--- config.mk ---
export PLATFORM = asap7
export DESIGN_NAME = capp_ctrl
export DESIGN_NICKNAME = d
export VERILOG_FILES = /design/src/rtl/capp_ctrl.sv
export SDC_FILE = /design/constraint.sdc
export NUM_CORES = 1
export LEC_CHECK = 0
export ABC_AREA = 1
export BUFFER_PORTS_ARGS = -buffer_cell BUFx2_ASAP7_75t_R
export CAP_MARGIN = 20
export CORE_ASPECT_RATIO = 1.5
export CORE_MARGIN = 0.75
export CORE_UTILIZATION = 38
export CORNER = TC
export DETAILED_ROUTE_END_ITERATION = 10
export HOLD_SLACK_MARGIN = 12.0
export PLACE_DENSITY = 0.71
export SYNTH_ARGS = -nofsm -noshare
export SYNTH_HDL_FRONTEND = slang
export SYNTH_SLANG_ARGS = --single-unit
--- constraint.sdc ---
# times in ps, capacitances in fF
create_clock -name CLK -period 817 [get_ports CLK]
set_input_delay 163.4 -clock CLK [delete_from_list [all_inputs] [get_ports CLK]]
set_output_delay 163.4 -clock CLK [all_outputs]
set_load 3 [all_outputs]
--- src/rtl/capp_ctrl.sv ---
// capp_ctrl: command sequencer for an associative (content-addressable) cell
// array. Accepts one command at a time, drives the array's search and write
// lines, keeps the tag register, and returns a one-cycle completion pulse.
//
// Ports
//   CLK, RST_N          clock, synchronous active-low reset
//   cmd_valid/ready     command handshake (ready only in IDLE)
//   cmd_op/data/mask    opcode, comparand/write value, bit-participation mask
//   tags                tag register driven to the array
//   mismatch_lines      search drive, {~d,d} per bit, active only in SRCH
//   write_lines         write drive, {reset,set} per bit, active only in WR
//   match_lines         per-cell mismatch from the array (1 = mismatch)
//   read_lines          OR of stored words over tagged cells
//   rsp_valid           one-cycle completion pulse
//   rsp_data/any/err    read result, |tags after the command, illegal opcode
module capp_ctrl #(
    parameter int num_bits  = 32,
    parameter int num_cells = 100
) (
    input  logic                    CLK,
    input  logic                    RST_N,
    input  logic                    cmd_valid,
    output logic                    cmd_ready,
    input  logic [2:0]              cmd_op,
    input  logic [num_bits-1:0]     cmd_data,
    input  logic [num_bits-1:0]     cmd_mask,
    output logic [num_cells-1:0]    tags,
    output logic [2*num_bits-1:0]   mismatch_lines,
    output logic [2*num_bits-1:0]   write_lines,
    input  logic [num_cells-1:0]    match_lines,
    input  logic [num_bits-1:0]     read_lines,
    output logic                    rsp_valid,
    output logic [num_bits-1:0]     rsp_data,
    output logic                    rsp_any,
    output logic                    rsp_err
);

    localparam logic [2:0] OP_SET_ALL   = 3'd0;
    localparam logic [2:0] OP_SRCH_AND  = 3'd1;
    localparam logic [2:0] OP_SRCH_NEW  = 3'd2;
    localparam logic [2:0] OP_WRITE     = 3'd3;
    localparam logic [2:0] OP_READ      = 3'd4;
    localparam logic [2:0] OP_SEL_FIRST = 3'd5;
    localparam logic [2:0] OP_ANY       = 3'd6;

    typedef enum logic [2:0] {IDLE, SRCH, WR, SETTLE, RD} state_t;

    state_t                 state, state_nxt;
    logic [2:0]             op_q;
    logic [num_bits-1:0]    data_q, mask_q;
    logic [num_cells-1:0]   tags_nxt;
    logic [2*num_bits-1:0]  drive;
    logic                   done, err_nxt, rd_load, accept;

    assign cmd_ready = (state == IDLE);
    assign accept    = cmd_valid & cmd_ready;

    // Search and write share one encoding: even line follows the data bit,
    // odd line its complement; masked-off bits drive 00.
    always_comb begin
        drive = '0;
        for (int j = 0; j < num_bits; j++) begin
            drive[2*j]   = mask_q[j] &  data_q[j];
            drive[2*j+1] = mask_q[j] & ~data_q[j];
        end
    end

    always_comb begin
        state_nxt      = state;
        tags_nxt       = tags;
        done           = 1'b0;
        err_nxt        = 1'b0;
        rd_load        = 1'b0;
        mismatch_lines = '0;
        write_lines    = '0;
        case (state)
            IDLE: begin
                if (cmd_valid) begin
                    case (cmd_op)
                        OP_SET_ALL: begin
                            tags_nxt = '1;
                            done     = 1'b1;
                        end
                        OP_SRCH_AND,
                        OP_SRCH_NEW: state_nxt = SRCH;
                        OP_WRITE:    state_nxt = WR;
                        OP_READ:     state_nxt = RD;
                        OP_SEL_FIRST: begin
                            // two's-complement trick isolates the lowest set bit
                            tags_nxt = tags & (~tags + num_cells'(1));
                            done     = 1'b1;
                        end
                        OP_ANY: done = 1'b1;
                        default: begin
                            done    = 1'b1;
                            err_nxt = 1'b1;
                        end
                    endcase
                end
            end
            SRCH: begin
                mismatch_lines = drive;
                tags_nxt  = (op_q == OP_SRCH_AND) ? (tags & ~match_lines) : ~match_lines;
                done      = 1'b1;
                state_nxt = IDLE;
            end
            WR: begin
                write_lines = drive;
                state_nxt   = SETTLE;
            end
            // Array commits the store in two stages; hold drive low meanwhile.
            SETTLE: begin
                done      = 1'b1;
                state_nxt = IDLE;
            end
            RD: begin
                rd_load   = 1'b1;
                done      = 1'b1;
                state_nxt = IDLE;
            end
            default: state_nxt = IDLE;
        endcase
    end

    always_ff @(posedge CLK) begin
        if (!RST_N) begin
            state     <= IDLE;
            tags      <= '0;
            op_q      <= '0;
            data_q    <= '0;
            mask_q    <= '0;
            rsp_valid <= 1'b0;
            rsp_data  <= '0;
            rsp_any   <= 1'b0;
            rsp_err   <= 1'b0;
        end else begin
            state     <= state_nxt;
            tags      <= tags_nxt;
            rsp_valid <= done;
            if (accept) begin
                op_q   <= cmd_op;
                data_q <= cmd_data;
                mask_q <= cmd_mask;
            end
            if (done) begin
                rsp_any <= |tags_nxt;
                rsp_err <= err_nxt;
            end
            if (rd_load)
                rsp_data <= read_lines;
        end
    end

endmodule

* Yosys cells after proc, flatten, opt, wreduce, memory -nomap -nowiden
Index checks and enable logic that the tools add are counted.
Storage, ports and cells: bits in registers 205, output and inout port bits 264, logic and storage cells 148
Cells by class: add/subtract/negate cells 1, eq/ne operators 13, multiplexer cells 16, bitwise gates (word level) 101, reduce and logical (&&, ||, !) cells 8
Operators by type and width (count):
- 100-bit one-hot mux with 2 select lines | 2
- 100-bit bitwise AND | 2
- 100-bit 2-to-1 mux | 2
- 100-bit inverter | 2
- 64-bit 2-to-1 mux | 2
- 100-bit by 1-bit adder with 100-bit output, second input constant | 1
- 100-bit OR reduction | 1
- 1-bit bitwise AND | 65
- 1-bit inverter | 32
- 3-bit by 2-bit equality test with 1-bit output, second input constant | 4
- 3-bit equality test, second input constant | 4
- 3-bit by 1-bit equality test with 1-bit output, second input constant | 3
- 3-bit one-hot mux with 3 select lines | 1
- 7-bit OR reduction | 1
- 3-bit zero test | 2
- 1-bit 2-to-1 mux | 6
- 3-bit one-hot mux with 2 select lines | 1
- 4-bit by 1-bit != test with 1-bit output, second input constant | 1
- 4-bit OR reduction | 1
- 3-bit 2-to-1 mux | 1
- 3-bit OR reduction | 1
- 2-bit != test, second input constant | 1
- 1-bit one-hot mux with 2 select lines | 1
- 2-bit AND reduction | 1
- 2-bit OR reduction | 1

* Longest topological paths before layout
Gate-level depths: netlist of the first run.
word-level depth 7, depth in mapped cells 16, depth with buffers taken out 16

* Worst setup path after synthesis of the first run
OpenSTA, ideal clock, no wires.
kind register to output, start point register state[2], end point output port mismatch_lines[10], arrival time 311.3 ps, setup slack 342.3 ps, cell stages (with the launch flop) 9, buffers on the path 5, cells stage by stage DFFHQNx1 NAND2x2 NOR2x1 BUFx3 BUFx2 BUFx2 BUFx2 BUFx2 AND3x1
On the way: longest elaborated chain between the ends 2
Ends and longest elaborated chain:
- start, declared | line 48 | state_t state, state_nxt;
- start signal, assigned | line 137 | state <= state_nxt;
- 3-bit by 1-bit equality test with 1-bit output | line 76 | case (state)
- 64-bit 2-to-1 mux | line 76
- end, declared | line 28 | output logic [2*num_bits-1:0] mismatch_lines,
Every way passes these cells.

* Worst setup path after layout of the first run
start point register state[2], end point output port mismatch_lines[63]
The elaborated chain is that of the path after synthesis.

==> impl_metrics.env, run 1 <==
export IMPL_path_class="flop to output pin"
export IMPL_portBuffers=465
export IMPL_drtPass1Iterations=4
export IMPL_crit_required_ps=654
export IMPL_drt_total_wl_um=7830
export IMPL_gp_congestion=0.654
export IMPL_area_delta_synth_final_pct=15.6
export IMPL_grt_use_total_pct=12.7
export IMPL_drt_vias_per_instance=7.45
export IMPL_slew_violations=0
export IMPL_root_buffer="BUFx8"
export IMPL_syn_inst=2232
export IMPL_yosys_warnings=1
export IMPL_fin_ws_ps=126
export IMPL_path_clk_slew_ps=18
export IMPL_synth_most_common_cell="NAND2x1"
export IMPL_pin_count=466
export IMPL_synth_async_reset_ratio_pct=0
export IMPL_hold_viol_final=0
export IMPL_initial_utilization_pct=38.5
export IMPL_end_kind="output pin"
export IMPL_core_sq_um=626
export IMPL_hold_ws_ps=53.8
export IMPL_fillerInstances=3304
export IMPL_drc=0
export IMPL_num_rows=113
export IMPL_worstMarginPinSlew_ps=292
export IMPL_fin_crit_sh_pct=84.6
export IMPL_cts_inserted_buffers=13
export IMPL_fin_area_sq_um=278
export IMPL_die_h_um=32.3
export IMPL_clock_skew_ps=8.19
export IMPL_place_area_sq_um=273
export IMPL_ys_seq_elements=205
export IMPL_critical_path_max_fanout=104
export IMPL_fin_tns_setup_ps=0
export IMPL_final_setup_viol_count=0
export IMPL_drive_gt1_share_pct=35.5
export IMPL_syn_cell_area_sq_um=241
export IMPL_synth_area_leaders="DFFHQNx1, NAND2x1, NOR2x1, OA21x2, AND3x1"
export IMPL_grt_pass1_vias=19475
export IMPL_syn_nets=2434
export IMPL_ys_seq_area_share_pct=24.8
export IMPL_hp_class="flop to flop"
export IMPL_synth_top_area_share_pct=24.8
export IMPL_drt_iter0_drc=379
export IMPL_critical_path_startpoint="state[2]$_SDFFE_PN0P_"
export IMPL_synth_area_per_cell_sq_um=0.108
export IMPL_cts_buffer_depth=3
export IMPL_overflow=0
export IMPL_cts_setup_buffers=0
export IMPL_cts_sinks=205
export IMPL_holdCritStartpoint="op_q[2]$_SDFFE_PN0P_"
export IMPL_p_leak_uw=0.263
export IMPL_period_needed_ps=691
export IMPL_cts_resized=0
export IMPL_fmax_mhz=1450
export IMPL_cp_arrival_ps=527
export IMPL_die_w_um=22.1
export IMPL_rsz0062_at_grt="false"
export IMPL_synth_flop_cell="DFFHQNx1"
export IMPL_num_vias=21155
export IMPL_dp_slack_ps=203
export IMPL_cts_tree="done"
export IMPL_clkLatencyLatePin_ps=82
export IMPL_nets=2811
export IMPL_diodes=0
export IMPL_slew_headroom_pct=8.90
export IMPL_ant_nets=0
export IMPL_grt_max_degree=105
export IMPL_synth_common_cells="NAND2x1, NOR2x1, INVx1"
export IMPL_die_area_sq_um=713
export IMPL_htree_levels=1
export IMPL_dpl_hpwl_um=6180
export IMPL_synth_top_area_cell="DFFHQNx1"
export IMPL_cp_start_kind="flop"
export IMPL_stdcell_count=2841
export IMPL_wl_per_cell_um=2.76
export IMPL_grt_pass1_wl_um=11300
export IMPL_maxCapViolCount=0
export IMPL_rr_startpoint="state[2]$_SDFFE_PN0P_"
export IMPL_place_inst=2820
export IMPL_ys_types=38
export IMPL_status="complete, no violations"
export IMPL_peakVddDrop_mv=1.51
export IMPL_cts_hold_buf=0
export IMPL_power_density_nw_per_um2=3720
-- power breakdown --
part           leakage [uW]  switching [uW]  internal (uW)
clock               0.00801             113            131
sequential           0.0458            23.9            328
combinational         0.209             280            160
-- placed cells by master, fill, tap and decap left out, types with 5 or more instances in the layout --
cell type  count
INVx2          7
OA21x2       227
BUFx2        466
NOR2x2         5
DFFHQNx1     205
NAND2x1      334
AOI211x1      20
AOI22x1        5
OR3x1         32
OA211x2       26
AOI21x1       94
AND3x1       157
OAI21x1      104
NAND2x2        7
OR2x2          5
NOR2x1       299
BUFx16f       10
AND4x1        19
AO21x1        58
AO32x1        13
BUFx3         13
NOR3x1        15
OAI22x1        5
NAND3x1       23
INVx1        295
AND2x2       143
-- sequential cells by signal, summed over array words and instances, names as in the netlist --
register / count
rsp_any: 1
rsp_err: 1
data_q: 32
state: 3
rsp_data: 32
tags: 100
rsp_valid: 1
mask_q: 32
op_q: 3
-- metal layers --
metal  wire (um)  GRT usage [%]
M2          2560           26.6
M3          3820           26.8
M4           962           3.32
M5           491           4.87
M6             0              0
M7             0              0
-- cells by family after synthesis --
| family | count (synthesis) | share of synthesized area [%] |
|---|---|---|
| compound gates | 560 | 25.8 |
| flops | 205 | 24.8 |
| buf+inv | 423 | 9.67 |
| simple gates | 1044 | 39.7 |
-- final timing paths --
path	end	slack, ps	cells after the start
worst min-delay path	op_q[2]$_SDFFE_PN0P_	54	1
worst max-delay path	mismatch_lines[63]	126	5
worst min register to register	op_q[2]$_SDFFE_PN0P_	54	1
worst max register to register	rsp_any$_SDFFE_PN0P_	225	16
-- metrics by stage --
step,total power [uW],utilization [%]
after floorplan,714,-
after global placement,794,43.6
after detailed placement,797,43.6
after CTS,1030,44.5
after global routing,1060,44.5
final,1040,44.5
-- critical path, stage by stage, from the launching register on --
cell and delay, ps:
DFFHQNx1 70, NAND2x2 91, NOR2x1 88, BUFx6f 57, AND3x1 41, BUFx2 26
-- cell type report --
| cell class | instances | area (sq um) | share of cell area [%] |
|---|---|---|---|
| clock buffers | 18 | 4.96 | 1.78 |
| clock inverters | 3 | 0.262 | 0.0943 |
| inverters | 304 | 13.5 | 4.83 |
| multi-input cells | 1604 | 158 | 56.7 |
| flip-flops and latches | 205 | 59.8 | 21.5 |
| well taps | 226 | 6.59 | 2.37 |
| repair buffers | 481 | 35.5 | 12.8 |
No activity file was read; power rests on OpenSTA's default activity.
==> run 2: changes to the inputs <==
- ABC_AREA: 1 -> 0
- PLACE_DENSITY: 0.71 -> 0.75
- clock period: 817 -> 560 ps (I/O delays scaled with it)
==> run 2 against run 1 <==
  * First-iteration DRC count is 53% higher
  * Global-route usage is 1.7 points higher
  * Flip-flop and latch count stayed put
  * Synthesized area is 14% lower
  * Clock power is 46% higher
  * Worst setup slack worse by 110 ps
  * Count of clock-buffer cells in the layout is 3 higher
  * Final cell count is 14% lower
  * Synthesized cell count is 17% lower
  * Clock skew is 0.17 ps lower
==> impl_metrics.env, run 2 <==
export IMPL_worstMarginPinSlew_ps=229
export IMPL_crit_top_cell="AND2x2"
export IMPL_hold_viol_final=0
export IMPL_slowest_stage="DFFHQNx1"
export IMPL_slew_headroom_pct=28.3
export IMPL_p_int_uw=957
export IMPL_pwr_share_clk_pct=23.4
export IMPL_nets=2432
export IMPL_syn_nets=2048
export IMPL_portBuffers=465
export IMPL_reg2reg_depth=10
export IMPL_initial_utilization_pct=38.3
export IMPL_ys_seq_area_share_pct=29.0
export IMPL_htree_levels=1
export IMPL_hold_ws_ps=56.9
export IMPL_hold_path_end="tags[72]$_SDFF_PN0_"
export IMPL_die_h_um=30.0
export IMPL_power_switching_share_pct=37.0
export IMPL_cts_sinks=205
export IMPL_critical_path_max_fanout=32
export IMPL_fmax_mhz=1830
export IMPL_end_kind="output pin"
export IMPL_p_leak_uw=0.245
export IMPL_num_rows=105
export IMPL_overflow=0
export IMPL_crit_required_ps=448
export IMPL_synth_top_area_share_pct=29.0
export IMPL_synth_async_reset_ratio_pct=0
export IMPL_cp_arrival_ps=435
export IMPL_synth_flop_cell="DFFHQNx1"
export IMPL_clock_skew_ps=8.03
export IMPL_drt_vias_per_instance=8.50
export IMPL_drt_total_wl_um=7780
export IMPL_drc=0
export IMPL_hp_class="primary input to flop"
export IMPL_r2r_slack_ps=47
export IMPL_crit_chain="AND2x2, AND2x2, BUFx3, AND3x1, BUFx2"
export IMPL_synth_area_per_cell_sq_um=0.112
export IMPL_synth_common_cells="INVx1, DFFHQNx1, OR3x1"
export IMPL_synth_most_common_cell="INVx1"
export IMPL_cts_resized=0
export IMPL_synth_comb_area_leader="simple AND/OR/NAND/NOR gates"
export IMPL_holdCritStartpoint="match_lines[72]"
export IMPL_num_vias=20805
export IMPL_ys_seq_elements=205
export IMPL_critPathTopFamily="simple AND/OR/NAND/NOR gates"
export IMPL_grt_pass1_wl_um=11000
export IMPL_path_clk_slew_ps=17
export IMPL_synth_xor_xnor_area_share_pct=0.0777
export IMPL_cts_setup_buffers=0
export IMPL_power_density_nw_per_um2=6180
export IMPL_pwr_share_seq_pct=35.5
export IMPL_rsz0062_at_grt="false"
export IMPL_drtPass1Iterations=4
export IMPL_final_setup_viol_count=0
export IMPL_die_area_sq_um=616
export IMPL_maxCapViolCount=0
export IMPL_fin_tns_setup_ps=0
export IMPL_synth_compound_area_share_pct=25.0
export IMPL_cts_tree="done"
export IMPL_grt_use_total_pct=14.4
export IMPL_yosys_warnings=1
export IMPL_rr_startpoint="state[1]$_SDFFE_PN0P_"
export IMPL_dpl_hpwl_um=6080
export IMPL_synth_area_leaders="DFFHQNx1, OA211x2, OR3x1, AND3x1, INVx1"
export IMPL_gp_congestion=0.708
export IMPL_top_register="tags"
export IMPL_cts_buffer_depth=3
export IMPL_core_sq_um=539
export IMPL_report_power_total_uw=1520
export IMPL_die_w_um=20.5
export IMPL_wl_m4_um=1210
export IMPL_cts_inserted_buffers=14
export IMPL_critPathMaxStageDelay_ps=90
export IMPL_status="complete, no violations"
export IMPL_synth_simple_area_share_pct=35.4
export IMPL_largest_reg_flops=100
export IMPL_grt_pass1_vias=18463
export IMPL_dr_wl_m3_um=3740
export IMPL_cp_start_kind="flop"
export IMPL_layout_commonest_cell="BUFx2"
export IMPL_diodes=0
export IMPL_ant_nets=0
export IMPL_pin_count=466
export IMPL_grt_max_degree=109
export IMPL_crit_buf_inv=2
export IMPL_root_buffer="BUFx8"
export IMPL_cts_hold_buf=0
export IMPL_drive_gt1_share_pct=43.2
export IMPL_pwr_share_comb_pct=41.1
export IMPL_drt_iter0_drc=581
export IMPL_peakVddDrop_mv=3.11
export IMPL_fin_crit_sh_pct=97.6
export IMPL_path_class="flop to output pin"
export IMPL_yosys_area_share_adder_pct=0
export IMPL_clkLatencyLatePin_ps=85
export IMPL_syn_inst=1846
export IMPL_ys_types=38
export IMPL_power_switching_uw=562
export IMPL_whs_path_depth=4
export IMPL_area_delta_synth_final_pct=19.2
export IMPL_syn_cell_area_sq_um=206
export IMPL_slew_violations=0
export IMPL_synth_top_area_cell="DFFHQNx1"
export IMPL_wl_m2_um=2220
export IMPL_layout_common_cells="BUFx2, INVx1, DFFHQNx1"
export IMPL_reg2reg_to="rsp_any$_SDFFE_PN0P_"
export IMPL_wl_per_cell_um=3.18
export IMPL_period_needed_ps=547
==> run 2: cell types whose count changed in the layout (fill, tap and decap cells not counted), sizes merged, moves of 63 or more <==
cell / delta
AOI21: -65
NOR2: -289
OA211: +118
OAI21: -63
AND4: +81
OA21: -132
NAND2: -241
OR3: +121
==> run 2: worst max-delay path by stage <==
stage / slack, ps / cells after the start / start / endpoint
detailed placement: 50 / 10 / cmd_valid / rsp_any$_SDFFE_PN0P_
finish: 13 / 5 / state[1]$_SDFFE_PN0P_ / mismatch_lines[37]
floorplan: 96 / 10 / cmd_op[0] / rsp_any$_SDFFE_PN0P_
global placement: 53 / 10 / cmd_valid / rsp_any$_SDFFE_PN0P_
CTS: 5 / 5 / state[0]$_SDFFE_PN0P_ / write_lines[27]
global route: 2 / 5 / state[1]$_SDFFE_PN0P_ / mismatch_lines[37]
==> run 2: metrics by stage <==
stage	instance area [sq um]	std cells	setup WS, ps	utilization [%]
after detailed placement	240	2424	50.4	44.6
after floorplan	206	1846	96.1	-
after global routing	246	2448	1.92	45.6
final	246	2448	13.4	45.6
after CTS	246	2448	4.57	45.6
after global placement	240	2424	53.1	44.6
==> run 2: power by group through the flow <==
stage	registers [uW]	clock network (uW)	logic [uW]
after global routing	540	369	635
after global placement	551	0	605
after floorplan	540	0	479
after detailed placement	552	0	606
final	539	356	625
after CTS	539	354	609
==> run 2: worst min-delay path, cell delays in order <==
cell and delay [ps]:
BUFx2 15, OAI21x1 9, AOI21x1 10, NOR2x1 9
==> run 2: logic make-up (layout without fill, tap and decap cells) <==
kind of cell / Yosys count / count (layout)
and+or+nand+nor: 786 / 786
AOI/OAI and AO/OA: 448 / 448
buffers and inverters: 406 / 798
DFF: 205 / 205
xor gates and xnor gates: 1 / 1
==> run 2: per-layer routing <==
layer  up-vias  GRT usage [%]  part of all wire (%)
M3        2283           30.2                    48
M2       10692           28.0                    29
M5          10           6.70                   7.6
M1        7369              -                     -
M4         445           5.35                    16
M7           -              0                 0.064
M6           6              0                 0.026
==> run 2: area by class of cell <==
class / instances / area, sq um
clock buffers: 21 / 4.99
clock inverters: 3 / 0.714
fillers: 2800 / 293
inverters: 275 / 12.1
multi-input cells: 1235 / 125
flip-flops and latches: 205 / 59.8
well taps: 210 / 6.12
repair buffers: 499 / 37.5
==> run 3: changes to the inputs <==
- CELL_PAD_IN_SITES_DETAIL_PLACEMENT: default -> 1
- CELL_PAD_IN_SITES_GLOBAL_PLACEMENT: default -> 1
- CORE_UTILIZATION: 38 -> 37
- HOLD_SLACK_MARGIN: 12.0 -> default
- PLACE_DENSITY: 0.75 -> 0.9
==> run 3 against run 2 <==
  * Combinational power is 0.8% higher
  * Die area is 2.5% higher
  * Non-clock buffer count is 1 higher
==> impl_metrics.env, run 3 (synthesis gave the netlist of run 2 again) <==
export IMPL_worstMarginPinSlew_ps=234
export IMPL_drt_iter0_drc=604
export IMPL_wl_m2_um=2390
export IMPL_top_register="tags"
export IMPL_slew_violations=0
export IMPL_rr_startpoint="state[2]$_SDFFE_PN0P_"
export IMPL_diodes=0
export IMPL_cts_buffer_depth=3
export IMPL_grt_use_total_pct=15.1
export IMPL_fin_tns_setup_ps=0
export IMPL_peakVddDrop_mv=2.08
export IMPL_initial_utilization_pct=37.5
export IMPL_power_density_nw_per_um2=6080
export IMPL_htree_levels=1
export IMPL_core_sq_um=550
export IMPL_rsz0062_at_grt="false"
export IMPL_fmax_mhz=1810
export IMPL_drc=0
export IMPL_cts_tree="done"
export IMPL_layout_commonest_cell="BUFx2"
export IMPL_critPathTopFamily="simple AND/OR/NAND/NOR gates"
export IMPL_num_rows=106
export IMPL_hp_class="primary input to flop"
export IMPL_post_route_util_pct=44.6
export IMPL_area_delta_synth_final_pct=19.0
export IMPL_slew_headroom_pct=27.0
export IMPL_crit_required_ps=448
export IMPL_final_setup_viol_count=0
export IMPL_fin_crit_sh_pct=98.6
export IMPL_overflow=0
export IMPL_crit_buf_inv=2
export IMPL_maxCapViolCount=0
export IMPL_dr_wl_m3_um=4030
export IMPL_critical_path_startpoint="state[2]$_SDFFE_PN0P_"
export IMPL_path_clk_slew_ps=18
export IMPL_drt_vias_per_instance=8.58
export IMPL_critPathMaxStageDelay_ps=95
export IMPL_portBuffers=465
export IMPL_die_area_sq_um=632
export IMPL_die_h_um=30.4
export IMPL_wl_per_cell_um=3.38
export IMPL_clock_skew_ps=10.0
export IMPL_crit_chain="AND2x4, AND2x2, BUFx3, AND3x1, BUFx2"
export IMPL_pin_count=466
export IMPL_drive_gt1_share_pct=43.1
export IMPL_clkLatencyLatePin_ps=87
export IMPL_multiInputGateArea_sq_um=125
export IMPL_p_leak_uw=0.246
export IMPL_fillerInstances=3856
export IMPL_area_sequential_sq_um=59.8
export IMPL_wl_m4_um=1280
export IMPL_slowest_stage="DFFHQNx1"
export IMPL_period_needed_ps=552
export IMPL_holdCritStartpoint="read_lines[26]"
export IMPL_cp_arrival_ps=440
export IMPL_cts_sinks=205
export IMPL_drtPass1Iterations=4
export IMPL_path_class="flop to output pin"
export IMPL_gp_congestion=0.679
export IMPL_cts_inserted_buffers=13
export IMPL_cts_hold_buf=0
export IMPL_root_buffer="BUFx8"
export IMPL_status="complete, no violations"
export IMPL_ant_nets=0
export IMPL_cp_start_kind="flop"
export IMPL_largest_reg_flops=100
export IMPL_dp_slack_ps=39.4
export IMPL_cts_setup_buffers=0
export IMPL_dpl_hpwl_um=6470
export IMPL_critical_path_max_fanout=34
export IMPL_end_kind="output pin"
export IMPL_cts_resized=1
export IMPL_hold_viol_final=0
export IMPL_grt_pass1_vias=19226
export IMPL_grt_pass1_wl_um=11800
export IMPL_die_w_um=20.8
export IMPL_grt_max_degree=97
export IMPL_layout_common_cells="BUFx2, INVx1, DFFHQNx1"
export IMPL_num_vias=20997
export IMPL_fin_ws_ps=7.66
export IMPL_nets=2432
export IMPL_drt_total_wl_um=8280
## run 3: final timing paths
kind / end / slack, ps / depth (start not counted)
worst max-delay path: mismatch_lines[31] / 8 / 5
worst min-delay path: rsp_data[26]$_SDFFE_PN0P_ / 58 / 2
worst max register to register: rsp_any$_SDFFE_PN0P_ / 33 / 11
worst min register to register: rsp_err$_SDFFE_PN0P_ / 82 / 3
## run 3: worst reg2reg max path: cells and delay by family (launching register included)
kind,cells,stage delay [ps]
simple gates,5,224
compound gates,4,136
flops,1,90
buf+inv,2,67
## run 3: cell type report
type,count,area share [%]
clock buffers,18,1.72
clock inverters,3,0.137
inverters,275,4.93
multi-input cells,1235,50.8
flip-flops and latches,205,24.3
well taps,212,2.52
repair buffers,500,15.6
## run 3: metrics by stage
step	total power [uW]	cell area, sq um	instances	hold WS [ps]
final	1490	246	2448	57.8
after global routing	1520	246	2448	53.0
after CTS	1480	246	2448	53.9
after detailed placement	1170	241	2427	82.4
after global placement	1160	241	2427	82.4
after floorplan	1020	206	1846	79.1
## run 3: where the power goes
part	switching (uW)	internal (uW)	total (uW)
clock network	167	158	325
logic	345	284	630
registers	51.7	488	539
total	563	930	1490
## run 3: per-layer routing
metal	share of wire, %	vias up	GRT usage [%]
M1	-	7367	-
M2	29	11091	29.4
M3	49	2121	32.0
M4	15	418	5.51
M5	6.9	0	6.43
M6	0	0	0
M7	0	-	0
